**src/rtl/ri_pkg.sv**
```systemverilog
// Shared types and encoding helpers for the R-type instruction encoder.
package ri_pkg;

  typedef enum logic [4:0] {
    RopAdd     = 5'd0,
    RopAddu    = 5'd1,
    RopSub     = 5'd2,
    RopSubu    = 5'd3,
    RopAnd     = 5'd4,
    RopOr      = 5'd5,
    RopXor     = 5'd6,
    RopNor     = 5'd7,
    RopSlt     = 5'd8,
    RopSltu    = 5'd9,
    RopMult    = 5'd10,
    RopMultu   = 5'd11,
    RopMfhi    = 5'd12,
    RopMflo    = 5'd13,
    RopSll     = 5'd14,
    RopSrl     = 5'd15,
    RopSra     = 5'd16,
    RopNop     = 5'd17,
    RopGpioOut = 5'd18,
    RopGpioIn  = 5'd19,
    RopMulLo   = 5'd20
  } rop_e;

  typedef enum logic {
    StIdle,
    StMacro2
  } state_e;

  localparam logic [5:0] F_ADD   = 6'b100000;
  localparam logic [5:0] F_ADDU  = 6'b100001;
  localparam logic [5:0] F_SUB   = 6'b100010;
  localparam logic [5:0] F_SUBU  = 6'b100011;
  localparam logic [5:0] F_AND   = 6'b100100;
  localparam logic [5:0] F_OR    = 6'b100101;
  localparam logic [5:0] F_XOR   = 6'b100110;
  localparam logic [5:0] F_NOR   = 6'b100111;
  localparam logic [5:0] F_SLT   = 6'b101010;
  localparam logic [5:0] F_SLTU  = 6'b101011;
  localparam logic [5:0] F_MULT  = 6'b011000;
  localparam logic [5:0] F_MULTU = 6'b011001;
  localparam logic [5:0] F_MFHI  = 6'b010000;
  localparam logic [5:0] F_MFLO  = 6'b010010;
  localparam logic [5:0] F_SLL   = 6'b000000;
  localparam logic [5:0] F_SRL   = 6'b000010;
  localparam logic [5:0] F_SRA   = 6'b000011;

  function automatic logic [31:0] encode_rtype(input logic [4:0] rs, input logic [4:0] rt,
                                               input logic [4:0] rd, input logic [4:0] shamt,
                                               input logic [5:0] funct);
    return {6'b000000, rs, rt, rd, shamt, funct};
  endfunction

endpackage

```
**src/rtl/rtype_fifo.sv**
```systemverilog
// Synchronous FIFO with wrap-bit pointers; read data holds the last shown word while empty.
module rtype_fifo #(
  parameter int unsigned WIDTH = 32,
  parameter int unsigned DEPTH = 4
) (
  input  logic             i_clk,
  input  logic             i_rst_n,
  input  logic             i_flush,
  input  logic             i_push,
  input  logic [WIDTH-1:0] i_wdata,
  input  logic             i_pop,
  output logic [WIDTH-1:0] o_rdata,
  output logic             o_full,
  output logic             o_empty
);

  localparam int unsigned AW = $clog2(DEPTH);
  localparam logic [AW:0] PtrOne = {{AW{1'b0}}, 1'b1};

  logic [AW:0]      r_wr_ptr;
  logic [AW:0]      r_rd_ptr;
  logic [WIDTH-1:0] r_mem [DEPTH];
  logic [WIDTH-1:0] r_last;
  logic [WIDTH-1:0] w_head;
  logic             w_do_push;
  logic             w_do_pop;

  assign o_empty = (r_wr_ptr == r_rd_ptr);
  assign o_full  = (r_wr_ptr[AW] != r_rd_ptr[AW]) &&
                   (r_wr_ptr[AW-1:0] == r_rd_ptr[AW-1:0]);
  assign w_head  = r_mem[r_rd_ptr[AW-1:0]];
  assign o_rdata = o_empty ? r_last : w_head;

  // A full FIFO refuses a push even if the head leaves this same cycle.
  assign w_do_push = i_push && !o_full && !i_flush;
  assign w_do_pop  = i_pop && !o_empty && !i_flush;

  always_ff @(posedge i_clk) begin
    if (w_do_push) begin
      r_mem[r_wr_ptr[AW-1:0]] <= i_wdata;
    end
  end

  always_ff @(posedge i_clk or negedge i_rst_n) begin
    if (!i_rst_n) begin
      r_wr_ptr <= '0;
      r_rd_ptr <= '0;
      r_last   <= '0;
    end else if (i_flush) begin
      r_wr_ptr <= '0;
      r_rd_ptr <= '0;
      r_last   <= o_rdata;
    end else begin
      if (w_do_push) begin
        r_wr_ptr <= r_wr_ptr + PtrOne;
      end
      if (w_do_pop) begin
        r_rd_ptr <= r_rd_ptr + PtrOne;
        r_last   <= w_head;
      end
    end
  end

endmodule

```
**src/rtl/rtype_instr_encoder.sv**
```systemverilog
// Encodes R-type command tuples into MIPS words and streams them through a small FIFO.
module rtype_instr_encoder
  import ri_pkg::*;
#(
  parameter int unsigned FIFO_DEPTH = 4,
  parameter int unsigned CNT_W      = 16
) (
  input  logic             i_clk,
  input  logic             i_rst_n,
  input  logic             i_flush,
  input  logic             i_cmd_valid,
  output logic             o_cmd_ready,
  input  logic [4:0]       i_cmd_op,
  input  logic [4:0]       i_cmd_rd,
  input  logic [4:0]       i_cmd_rs,
  input  logic [4:0]       i_cmd_rt,
  input  logic [4:0]       i_cmd_shamt,
  output logic             o_instr_valid,
  input  logic             i_instr_ready,
  output logic [31:0]      o_instr_data,
  output logic             o_cmd_err,
  output logic [CNT_W-1:0] o_word_count
);

  state_e           r_state;
  state_e           w_state_nxt;
  logic             r_alive;
  logic [4:0]       r_mac_rd;
  logic             r_err;
  logic [CNT_W-1:0] r_count;

  logic        w_full;
  logic        w_empty;
  logic        w_push;
  logic        w_pop;
  logic        w_accept;
  logic        w_illegal;
  logic        w_macro;
  logic        w_err_nxt;
  logic [31:0] w_word;
  logic [31:0] w_wdata;

  always_comb begin
    w_word    = '0;
    w_illegal = 1'b0;
    w_macro   = 1'b0;
    case (i_cmd_op)
      RopAdd:   w_word = encode_rtype(i_cmd_rs, i_cmd_rt, i_cmd_rd, 5'd0, F_ADD);
      RopAddu:  w_word = encode_rtype(i_cmd_rs, i_cmd_rt, i_cmd_rd, 5'd0, F_ADDU);
      RopSub:   w_word = encode_rtype(i_cmd_rs, i_cmd_rt, i_cmd_rd, 5'd0, F_SUB);
      RopSubu:  w_word = encode_rtype(i_cmd_rs, i_cmd_rt, i_cmd_rd, 5'd0, F_SUBU);
      RopAnd:   w_word = encode_rtype(i_cmd_rs, i_cmd_rt, i_cmd_rd, 5'd0, F_AND);
      RopOr:    w_word = encode_rtype(i_cmd_rs, i_cmd_rt, i_cmd_rd, 5'd0, F_OR);
      RopXor:   w_word = encode_rtype(i_cmd_rs, i_cmd_rt, i_cmd_rd, 5'd0, F_XOR);
      RopNor:   w_word = encode_rtype(i_cmd_rs, i_cmd_rt, i_cmd_rd, 5'd0, F_NOR);
      RopSlt:   w_word = encode_rtype(i_cmd_rs, i_cmd_rt, i_cmd_rd, 5'd0, F_SLT);
      RopSltu:  w_word = encode_rtype(i_cmd_rs, i_cmd_rt, i_cmd_rd, 5'd0, F_SLTU);
      RopMult:  w_word = encode_rtype(i_cmd_rs, i_cmd_rt, 5'd0, 5'd0, F_MULT);
      RopMultu: w_word = encode_rtype(i_cmd_rs, i_cmd_rt, 5'd0, 5'd0, F_MULTU);
      RopMfhi:  w_word = encode_rtype(5'd0, 5'd0, i_cmd_rd, 5'd0, F_MFHI);
      RopMflo:  w_word = encode_rtype(5'd0, 5'd0, i_cmd_rd, 5'd0, F_MFLO);
      RopSll: begin
        w_word    = encode_rtype(5'd0, i_cmd_rt, i_cmd_rd, i_cmd_shamt, F_SLL);
        w_illegal = (i_cmd_rd == 5'd0) && (i_cmd_shamt == 5'd0);
      end
      // Zero shift on SRL/SRA is reserved for the GPIO pseudo-ops.
      RopSrl: begin
        w_word    = encode_rtype(5'd0, i_cmd_rt, i_cmd_rd, i_cmd_shamt, F_SRL);
        w_illegal = (i_cmd_shamt == 5'd0);
      end
      RopSra: begin
        w_word    = encode_rtype(5'd0, i_cmd_rt, i_cmd_rd, i_cmd_shamt, F_SRA);
        w_illegal = (i_cmd_shamt == 5'd0);
      end
      RopNop:     w_word = '0;
      RopGpioOut: w_word = encode_rtype(5'd0, i_cmd_rt, 5'd0, 5'd0, F_SRL);
      RopGpioIn:  w_word = encode_rtype(5'd0, 5'd0, i_cmd_rd, 5'd0, F_SRA);
      RopMulLo: begin
        w_word  = encode_rtype(i_cmd_rs, i_cmd_rt, 5'd0, 5'd0, F_MULT);
        w_macro = 1'b1;
      end
      default: w_illegal = 1'b1;
    endcase
  end

  assign o_cmd_ready = r_alive && (r_state == StIdle) && !w_full;
  assign w_accept    = i_cmd_valid && o_cmd_ready && !i_flush;

  always_comb begin
    w_state_nxt = r_state;
    w_push      = 1'b0;
    w_wdata     = w_word;
    w_err_nxt   = 1'b0;
    case (r_state)
      StIdle: begin
        if (w_accept) begin
          if (w_illegal) begin
            w_err_nxt = 1'b1;
          end else begin
            w_push = 1'b1;
            if (w_macro) begin
              w_state_nxt = StMacro2;
            end
          end
        end
      end
      StMacro2: begin
        w_wdata = encode_rtype(5'd0, 5'd0, r_mac_rd, 5'd0, F_MFLO);
        if (!w_full) begin
          w_push      = 1'b1;
          w_state_nxt = StIdle;
        end
      end
      default: w_state_nxt = StIdle;
    endcase
    if (i_flush) begin
      w_state_nxt = StIdle;
      w_push      = 1'b0;
      w_err_nxt   = 1'b0;
    end
  end

  assign w_pop = i_instr_ready && !w_empty;

  rtype_fifo #(
    .WIDTH(32),
    .DEPTH(FIFO_DEPTH)
  ) u_fifo (
    .i_clk   (i_clk),
    .i_rst_n (i_rst_n),
    .i_flush (i_flush),
    .i_push  (w_push),
    .i_wdata (w_wdata),
    .i_pop   (w_pop),
    .o_rdata (o_instr_data),
    .o_full  (w_full),
    .o_empty (w_empty)
  );

  assign o_instr_valid = !w_empty;
  assign o_cmd_err     = r_err;
  assign o_word_count  = r_count;

  always_ff @(posedge i_clk or negedge i_rst_n) begin
    if (!i_rst_n) begin
      r_state  <= StIdle;
      r_alive  <= 1'b0;
      r_mac_rd <= '0;
      r_err    <= 1'b0;
      r_count  <= '0;
    end else begin
      r_alive <= 1'b1;
      r_state <= w_state_nxt;
      r_err   <= w_err_nxt;
      if (w_accept && w_macro) begin
        r_mac_rd <= i_cmd_rd;
      end
      if (i_flush) begin
        r_count <= '0;
      end else if (w_push) begin
        r_count <= r_count + CNT_W'(1);
      end
    end
  end

endmodule

```
**config.mk**
```make
export PLATFORM = asap7
export DESIGN_NAME = rtype_instr_encoder
export DESIGN_NICKNAME = d
export VERILOG_FILES = /design/src/rtl/ri_pkg.sv /design/src/rtl/rtype_fifo.sv /design/src/rtl/rtype_instr_encoder.sv
export SDC_FILE = /design/constraint.sdc
export NUM_CORES = 1
export LEC_CHECK = 0
export ABC_AREA = 1
export BUFFER_PORTS_ARGS = -buffer_cell BUFx3_ASAP7_75t_R
export CAP_MARGIN = 20
export CORE_MARGIN = 2
export CORE_UTILIZATION = 60
export CORNER = BC
export DETAILED_ROUTE_END_ITERATION = 8
export PLACE_DENSITY = 0.81
export SLEW_MARGIN = 25
export SYNTH_ARGS = -nofsm -noshare
export SYNTH_HDL_FRONTEND = slang
export SYNTH_SLANG_ARGS = --single-unit
```
**constraint.sdc**
```tcl
# times in ps, capacitances in fF
create_clock -name i_clk -period 710 [get_ports i_clk]
set_clock_uncertainty 15 [all_clocks]
set_input_delay 35.5 -clock i_clk [delete_from_list [all_inputs] [get_ports i_clk]]
set_output_delay 35.5 -clock i_clk [all_outputs]
set_load 0.5 [all_outputs]
```
Yosys cells after proc, flatten, opt, wreduce, memory -nomap -nowiden
Memory sizes are Yosys's and may differ from the RTL's.
Cells that the tools add are included.
{"block": "op_classes", "addsub": 3, "eq_ne": 23, "reduce_logical": 24, "n_bitwise": 1, "n_mux": 30}
{"operator": "case mux 26 bit (19 select lines)", "n": 1}
{"operator": "two-way mux 32 bit", "n": 4}
{"operator": "equality test 5 x 4 -> 1 bit, second input constant", "n": 8}
{"operator": "two-way mux 16 bit", "n": 2}
{"operator": "equality test 5 bit, second input constant", "n": 5}
{"operator": "equality test 5 x 3 -> 1 bit, second input constant", "n": 4}
{"operator": "OR reduction 18 bit", "n": 1}
{"operator": "adder 16 x 1 -> 16 bit, second input constant", "n": 1}
{"operator": "two-way mux 1 bit", "n": 16}
{"operator": "zero test 5 bit", "n": 3}
{"operator": "logical AND 1 bit", "n": 12}
{"operator": "two-way mux 3 bit", "n": 4}
{"operator": "equality test 5 x 2 -> 1 bit, second input constant", "n": 2}
{"operator": "adder 3 x 1 -> 3 bit, second input constant", "n": 2}
{"operator": "nonzero test 2 bit", "n": 3}
{"operator": "equality test 5 x 1 -> 1 bit, second input constant", "n": 1}
{"operator": "case mux 1 bit (2 select lines)", "n": 2}
{"operator": "OR reduction 2 bit", "n": 2}
{"operator": "equality test 3 bit", "n": 1}
{"operator": "zero test 1 bit", "n": 3}
{"operator": "case mux 1 bit (3 select lines)", "n": 1}
{"operator": "equality test 2 bit", "n": 1}
{"operator": "!= test 1 bit", "n": 1}
{"operator": "NOT 1 bit", "n": 1}
{"block": "totals", "n_memories": 1, "ramBits": 128, "input_bits": 30, "register_bits": 62, "elab_cells": 90, "out_inout_bits": 51}
{"name": "u_fifo.r_mem", "words": 4, "width": 32, "rd": 1, "rd_ports_with_merged_regs": 0, "write_ports": 1, "line": "rtype_fifo.sv:22", "rtl": "logic [WIDTH-1:0] r_mem [DEPTH];"}

Longest topological paths before layout
Gate-level depths: netlist of run 1.
{"block": "depth", "depth_word": 13, "depth_mapped": 14, "ltp_nobuf": 12}

Cells and area by module
Synthesis of run 1 repeated with hierarchy kept, for this count alone.
{"block": "hier_totals", "hier_cells": 1529, "hier_area_um2": 191.173}
{"mod": "rtype_fifo", "cells_per_inst": 1267, "area_each_um2": 158.747, "seq_area_each_um2": 51.730, "n_inst": 1}
{"mod": "rtype_instr_encoder", "cells_per_inst": 262, "area_each_um2": 32.426, "seq_area_each_um2": 9.098, "n_inst": 1}

Worst setup path after synthesis of run 1
Ideal clock, no wire load.
{"block": "synth_timing", "path_kind": "register to register", "from": "register u_fifo.r_wr_ptr[1]", "to": "memory u_fifo.r_mem[0][10]", "setup_ps": 15.3, "synth_period_minus_slack_ps": 292.2, "slack_ps": 417.8, "path_buffers": 2, "required_ps": 679.7, "path_stages_with_launch": 12, "t_arrival_ps": 261.9, "cell_sequence": "DFFASRHQNx1 -> BUFx6f -> XOR2x1 -> NOR2x1 -> NAND2x1 -> AND3x4 -> NAND2x2 -> OAI21x1 -> NAND3x2 -> BUFx12f -> NOR2x2 -> NOR2x2"}
{"block": "synth_between", "elab_chain_cells": 13, "word_cells_on_any_way": 14, "classes_between": "eq/ne (1); mux (6); reduce/logical (7)"}
{"element": "from (decl)", "line": "rtype_fifo.sv:20", "rtl": "logic [AW:0] r_wr_ptr;"}
{"element": "from (signal assigned)", "line": "rtype_fifo.sv:55", "rtl": "r_wr_ptr <= r_wr_ptr + PtrOne;"}
{"element": "equality test 2 bit", "line": "rtype_fifo.sv:30", "rtl": "(r_wr_ptr[AW-1:0] == r_rd_ptr[AW-1:0]);"}
{"element": "logical AND 1 bit", "line": "rtype_fifo.sv:29", "rtl": "assign o_full = (r_wr_ptr[AW] != r_rd_ptr[AW]) &&"}
{"element": "zero test 1 bit", "line": "rtype_instr_encoder.sv:86", "rtl": "assign o_cmd_ready = r_alive && (r_state == StIdle) && !w_full;"}
{"element": "logical AND 1 bit", "line": "rtype_instr_encoder.sv:86"}
{"element": "named net o_cmd_ready", "line": "rtype_instr_encoder.sv:12", "rtl": "output logic o_cmd_ready,"}
{"element": "logical AND 1 bit (2 in a row)", "line": "rtype_instr_encoder.sv:87", "rtl": "assign w_accept = i_cmd_valid && o_cmd_ready && !i_flush;"}
{"element": "two-way mux 1 bit", "line": "rtype_instr_encoder.sv:96", "rtl": "if (w_accept) begin"}
{"element": "case mux 1 bit (2 select lines)", "line": "rtype_instr_encoder.sv:94", "rtl": "case (r_state)"}
{"element": "two-way mux 1 bit", "line": "rtype_instr_encoder.sv:116", "rtl": "if (i_flush) begin"}
{"element": "logical AND 1 bit (2 in a row)", "line": "rtype_fifo.sv:35", "rtl": "assign w_do_push = i_push && !o_full && !i_flush;"}
{"element": "two-way mux 1 bit", "line": "rtype_fifo.sv:39", "rtl": "if (w_do_push) begin"}
{"element": "two-way mux 1 bit (implied by the code)", "line": "rtype_fifo.sv:40", "rtl": "r_mem[r_wr_ptr[AW-1:0]] <= i_wdata;"}
{"element": "to (decl)", "line": "rtype_fifo.sv:22"}
The timed path passes the listed nets, and every way through them passes these cells.

Worst setup path after layout of run 1
{"block": "layout_timing", "from": "register u_fifo.r_rd_ptr[0]", "to": "output port o_instr_data[13]"}
{"block": "layout_between", "elab_chain_cells": 2, "word_cells_on_any_way": 3, "classes_between": "eq/ne (1); mux (1); memory (1)"}
{"element": "from (decl)", "line": "rtype_fifo.sv:21", "rtl": "logic [AW:0] r_rd_ptr;"}
{"element": "from (signal assigned)", "line": "rtype_fifo.sv:58", "rtl": "r_rd_ptr <= r_rd_ptr + PtrOne;"}
{"element": "memory read (4 x 32 bit) / equality test 3 bit (equally long branches)"}
{"element": "two-way mux 32 bit (*)", "line": "rtype_fifo.sv:32", "rtl": "assign o_rdata = o_empty ? r_last : w_head;"}
{"element": "to (decl)", "line": "rtype_instr_encoder.sv:20", "rtl": "output logic [31:0] o_instr_data,"}
Every way passes the cells marked *; elsewhere a longest branch is shown, timed or not.

==> results of run 1 <==
==> metrics by stage <==
step	setup slack, ps	area [µm²]	hold slack [ps]	std cells	power, W
2_1_floorplan	418	154	3.60	1235	0.000710
3_3_place_gp	295	159	23.5	1369	0.000776
3_5_place_dp	294	159	24.0	1369	0.000780
4_1_cts	226	167	0.342	1432	0.00113
5_1_grt	202	167	0.314	1434	0.00116
6_report	222	167	2.23	1434	0.00113
==> critical path, cell delays in order, from the launching register on <==
cell and delay (ps):
DFFASRHQNx1 40, BUFx3 34, XOR2x2 38, NOR2x1 11, NAND2x1 49, INVx1 84
BUFx3 50, NOR2x1 12, AO21x1 18, BUFx3 15
==> layer usage <==
layer,global-route usage [%],vias to the layer above,share of wire (%)
M7,0,-,0
M2,21.1,5496,38
M3,18.2,525,49
M4,2.42,49,10
M6,0,0,0
M1,-,3931,-
M5,1.45,0,1.8
==> final timing paths <==
kind	from	endpoint	slack, ps	cells past startpoint
max in group asynchronous	i_rst_n	u_fifo.r_wr_ptr[1]$_DFFE_PN0P_	621	5
min in group asynchronous	i_rst_n	o_word_count[11]$_DFFE_PN0P_	4	4
setup / recovery	u_fifo.r_rd_ptr[0]$_DFFE_PN0P_	o_instr_data[13]	222	9
hold / removal	i_cmd_valid	o_cmd_err$_DFF_PN0_	2	5
hold reg to reg	o_word_count[3]$_DFFE_PN0P_	o_word_count[3]$_DFFE_PN0P_	24	1
setup reg to reg	u_fifo.r_rd_ptr[0]$_DFFE_PN0P_	o_word_count[2]$_DFFE_PN0P_	280	11
==> sequential cells by signal, summed over array words and instances (netlist names) <==
signal           flops
u_fifo.r_rd_ptr      3
r_alive              1
u_fifo.r_wr_ptr      3
u_fifo.r_last       32
r_mac_rd             5
o_cmd_err            1
r_state              1
o_word_count        16
u_fifo.r_mem       104
==> cell type report <==
cell class | instances | area (µm²) | share of cell area [%]
multi-input cells | 748 | 82.9 | 49.6
inverters | 186 | 8.22 | 4.92
well taps | 116 | 3.38 | 2.02
tie cells | 63 | 2.76 | 1.65
clock buffers | 24 | 5.10 | 3.05
clock inverters | 8 | 0.700 | 0.419
flip-flops and latches | 166 | 53.8 | 32.2
repair buffers | 123 | 10.3 | 6.18
==> cell usage after synthesis (2+ instances only) <==
master and count:
OAI21x1 11, DFFHQNx1 104, NOR2x2 86, XNOR2x2 2, AOI21x1 128, AND3x1 38, XOR2x2 11, BUFx3 4
INVx1 183, AND2x2 20, BUFx6f 8, NAND2x2 2, AO22x2 5, BUFx4f 2, AOI221x1 20, NAND3x1 6
OA211x2 6, AND3x4 2, NAND2x1 51, NOR2x1 195, OAI22x1 11, AO22x1 7, AO221x1 7, AO21x1 62
BUFx12f 4, NAND3x2 5, OA21x2 63, DFFASRHQNx1 62, NOR3x1 5, BUFx2 54
==> cell families after synthesis <==
group | Yosys count
XOR/XNOR | 14
AND/OR/NAND/NOR | 413
buffers and inverters | 258
flip-flops | 166
other | 1
AO/OA/AOI/OAI | 321
==> what timing repair did <==
action	CTS	global route
endpoints found under the hold margin	114	7
resized for setup	0	0
hold buffers	31	2
==> report_power, final <==
group,total [W],leakage [nW],switching [W],internal [W]
combinational,0.000357,65.3,0.000193,0.000164
sequential,0.000417,23.5,0.0000182,0.000399
clock,0.000353,5.43,0.000144,0.000209
==> impl_metrics.toml, run 1 <==
[detailed_routing]
postRouteWirelength_mm = 2.86
wl_per_cell_um = 1.99
dr_wl_m3_mm = 1.40
dr_wl_m4_um = 299
initialDrtViolationCount = 237
antenna_left = 0
via_per_inst = 6.97
vias = 10000
detail_route.drc_violations = 0
wl_m2_mm = 1.10
first_pass_iters = 4

[synth]
async_reset_ff_share_pct = 37.3
ys_ff_latch = 166
ys_seq_area_share_pct = 35.5
synth_cell_type_count = 39
synth.top_cell.area_share_pct = 20.0
syn_area_per_cell_um2 = 0.129
synth-simple-area-share_pct = 28.6
synth_compound_area_share_pct = 24.6
synth_cells = 1173
synthesis.area_um2 = 152
synth-xor-area-share_pct = 1.49
synth_comb_area_leader = "simple AND/OR/NAND/NOR gates"
synth_top_flop_cell = "DFFHQNx1"
yosys-top-cells-area = "DFFHQNx1 (20%), DFFASRHQNx1 (15%), NOR2x1 (11%)"
synthAdderAreaFrac_pct = 0
yosysWarnings = 1
synth_area_leader_cell = "DFFHQNx1"

[die]
initial_utilization_pct = 61.2
die_y_um = 19.9
die_area_um2 = 396
die_w_um = 19.9
ioPinCount = 81
core_um2 = 248
row_count = 58

[timing]
tns_ps = 0
setup_viol = 0
tightest_slew_ps = 213
post-route-period-util_pct = 68.7
period_minus_slack_ps = 488
report.final.slew_viol_count = 0
hold_violations = 0
rsz0062_at_grt = "false"
max_freq_ghz = 2.05
max_slew_margin_pct = 33.5

[layout]
nFillCells = 1298
most-common-layout-cells = "NOR2x1 (195), INVx1 (183), AOI21x1 (128)"
diodes = 0
final_util_pct = 67.5
nNetsFinal = 1335
final_common_cell = "NOR2x1"
area_growth_pct = 10.2
drive_above_1_share_pct = 27.4

[placed_design]
gp_congestion = 0.547
port_buffers = 80
post-dp-hpwl_mm = 1.96

[critical_path]
critPathKind = "reg2out"
cp.arrival_ps = 437
startpoint_type = "flip-flop"
cp.required_ps = 660
crit_path_max_fanout = 31
end_kind = "output port"

[clock_network]
cts.sinks = 166
cts_setup_buffers = 0
cts_buffer_depth = 2
path_clk_slew_ps = 13
clk_latency_ps = 66
htreeDepth = 4
cts_root_buf = "BUFx4"
cts_tree = "built"
cts_buffers = 17

[run]
maxCapViolations = 0

[power_and_ir_drop]
pwr_density_cell_mw_per_mm2 = 6740
leakagePower_nw = 94.2
ir_worst_vdd_mv = 2.95

[hold_path]
hold_class = "in2reg"

[global_routing]
grt_use_total_pct = 8.90
grt_pass1_wl_mm = 4.59
grt_pass1_vias = 8885
grt_max_degree = 58
overflow = 0

[run_status]
run_status = "complete, no violations"
Note: power is estimated with default switching activity, not from simulation.
==> run 2, diff against run 1 <==
--- a/config.mk
+++ b/config.mk
@@ -9,10 +9,10 @@
 export BUFFER_PORTS_ARGS = -buffer_cell BUFx3_ASAP7_75t_R
 export CAP_MARGIN = 20
 export CORE_MARGIN = 2
-export CORE_UTILIZATION = 60
+export CORE_UTILIZATION = 55
 export CORNER = BC
 export DETAILED_ROUTE_END_ITERATION = 8
-export PLACE_DENSITY = 0.81
+export PLACE_DENSITY = 0.78
 export SLEW_MARGIN = 25
 export SYNTH_ARGS = -nofsm -noshare
 export SYNTH_HDL_FRONTEND = slang
==> constraint.sdc (replaced) <==
# times in ps, capacitances in fF
create_clock -name i_clk -period 420 [get_ports i_clk]
set_clock_uncertainty 15 [all_clocks]
set_input_delay 21 -clock i_clk [delete_from_list [all_inputs] [get_ports i_clk]]
set_output_delay 21 -clock i_clk [all_outputs]
set_load 0.5 [all_outputs]
==> run 2 against run 1 <==
Against the previous run: clock power increased by 45%; clock-buffer cell count decreased by 5; combinational power increased by 72%; power up 62%; largest cell class unchanged; via count rose by 2.9%; global-route usage decreased by 0.38 points; utilization decreased by 3.9 points; flip-flop and latch count stayed put.
==> impl_metrics.toml, run 2 (synthesis gave the netlist of run 1 again) <==
[placed_design]
post-dp-hpwl_mm = 2.05
placedInstanceArea_um2 = 160
port_buffers = 80
gp_congestion = 0.549
dp.cells = 1383

[critical_path]
cp.arrival_ps = 329
cpPeakStageDelay_ps = 54
startpoint = "u_fifo.r_rd_ptr[1]$_DFFE_PN0P_"
crit_path_max_fanout = 19
cp.required_ps = 384
critPathKind = "reg2out"
crit_top_cell = "BUFx3"
crit_cells = 7
r2r_start = "u_fifo.r_wr_ptr[1]$_DFFE_PN0P_"
end_kind = "output port"
startpoint_type = "flip-flop"
crit_buf_inv = 3
path_delay_family = "buffers and inverters"
cp_cell_sequence = "BUFx3, NOR2x1, BUFx3, AOI221x1, NOR2x1, AO21x1, BUFx3"
worstRegToRegCells = 11
cpMaxStageDelayCell = "DFFASRHQNx1"
worstSetupEndpoint = "o_instr_data[10]"
r2r_slack_ps = 65
reg2reg_to = "u_fifo.r_mem[1][12]$_DFFE_PP_"

[detailed_routing]
initialDrtViolationCount = 200
via_per_inst = 6.96
wl_per_cell_um = 2.03
antenna_left = 0
wl_m2_mm = 1.15
first_pass_iters = 4
dr_wl_m4_um = 317
detail_route.drc_violations = 0
postRouteWirelength_mm = 3.00
dr_wl_m3_mm = 1.49
vias = 10300

[run_status]
run_status = "complete, no violations"

[clock_network]
cts_buffer_depth = 2
cts_root_buf = "BUFx4"
htreeDepth = 4
path_clk_slew_ps = 14
cts_resized = 0
cts_buffers = 17
cts.sinks = 166
cts_hold_buffers = 58
cts_setup_buffers = 0
cts_tree = "built"
clk_latency_ps = 65

[die]
row_count = 60
initial_utilization_pct = 56.7
ioPinCount = 81
die_w_um = 20.6
die_area_um2 = 425
core_um2 = 268
die_y_um = 20.6

[timing]
max_slew_margin_pct = 34.4
hold_violations = 0
rsz0062_at_grt = "false"
post-route-period-util_pct = 86.8
tightest_slew_ps = 210
period_minus_slack_ps = 365
max_freq_ghz = 2.74
report.final.slew_viol_count = 0
tns_ps = 0
setup_viol = 0

[layout]
final_common_cell = "NOR2x1"
largest_reg_flops = 104
most-common-layout-cells = "NOR2x1 (195), INVx1 (183), AOI21x1 (128)"
drive_above_1_share_pct = 29.6
nNetsFinal = 1376
stdcell_area_um2 = 170
stdcell_count = 1479
area_growth_pct = 12.2
diodes = 0

[global_routing]
overflow = 0
grt_pass1_vias = 9506
grt_max_degree = 70
grt_use_total_pct = 8.52
grt_pass1_wl_mm = 4.79

[run]
maxCapViolations = 0

[power_and_ir_drop]
pwr_density_cell_mw_per_mm2 = 10700
power_w = 0.00183
ir_worst_vdd_mv = 5.07
leakagePower_nw = 96.5

[hold_path]
hold_class = "in2reg"
-- run 2: through the flow --
stage / hold slack [ps] / setup slack [ps] / util (%)
2_1_floorplan: -10.9 / 128 / -
3_3_place_gp: 22.2 / 84.7 / 59.8
3_5_place_dp: 22.3 / 80.1 / 59.8
4_1_cts: 0.444 / 57.1 / 63.3
5_1_grt: 0.768 / 42.0 / 63.6
6_report: 1.17 / 55.4 / 63.6
-- run 2: area by class of cell --
type | count | area, µm²
multi-input cells | 748 | 82.9
tie cells | 63 | 2.76
flip-flops and latches | 166 | 53.8
well taps | 120 | 3.50
clock inverters | 13 | 1.44
inverters | 186 | 8.22
fillers | 1416 | 97.5
clock buffers | 19 | 3.56
repair buffers | 164 | 14.0
-- run 2: worst min path at each step --
stage | startpoint | endpoint | slack, ps | depth (start not counted)
2_1_floorplan | i_rst_n | o_cmd_err$_DFF_PN0_ | -11 | 0
6_report | i_cmd_rs[4] | u_fifo.r_mem[0][25]$_DFFE_PP_ | 1 | 6
4_1_cts | i_cmd_rt[4] | u_fifo.r_mem[0][20]$_DFFE_PP_ | 0.4 | 5
5_1_grt | i_cmd_rt[0] | u_fifo.r_mem[1][16]$_DFFE_PP_ | 0.8 | 5
3_5_place_dp | i_cmd_rd[2] | r_mac_rd[2]$_DFFE_PN0P_ | 22 | 2
3_3_place_gp | i_cmd_rd[2] | r_mac_rd[2]$_DFFE_PN0P_ | 22 | 2
-- run 2: worst reg2reg max path, stage by stage, from the launching register on --
cell	delay (ps)
DFFASRHQNx1	62
XOR2x1	25
NOR2x1	14
NAND2x1	14
AND3x4	23
NAND2x2	10
INVx1	8
AOI21x1	27
NOR2x2	17
BUFx6f	27
AOI21x1	95
NOR2x2	13
-- run 2: report_power, final --
group	internal, W	switching, W
registers	0.000674	0.0000309
clock network	0.000255	0.000255
logic	0.000283	0.000330
total	0.00121	0.000616
-- run 2: metal layers --
layer / track usage, % / share of wire, % / vias to the layer above
M1: - / - / 4013
M4: 2.53 / 11 / 50
M7: 0 / 0 / -
M5: 1.43 / 1.4 / 0
M6: 0 / 0 / 0
M2: 20.0 / 38 / 5667
M3: 17.4 / 50 / 565
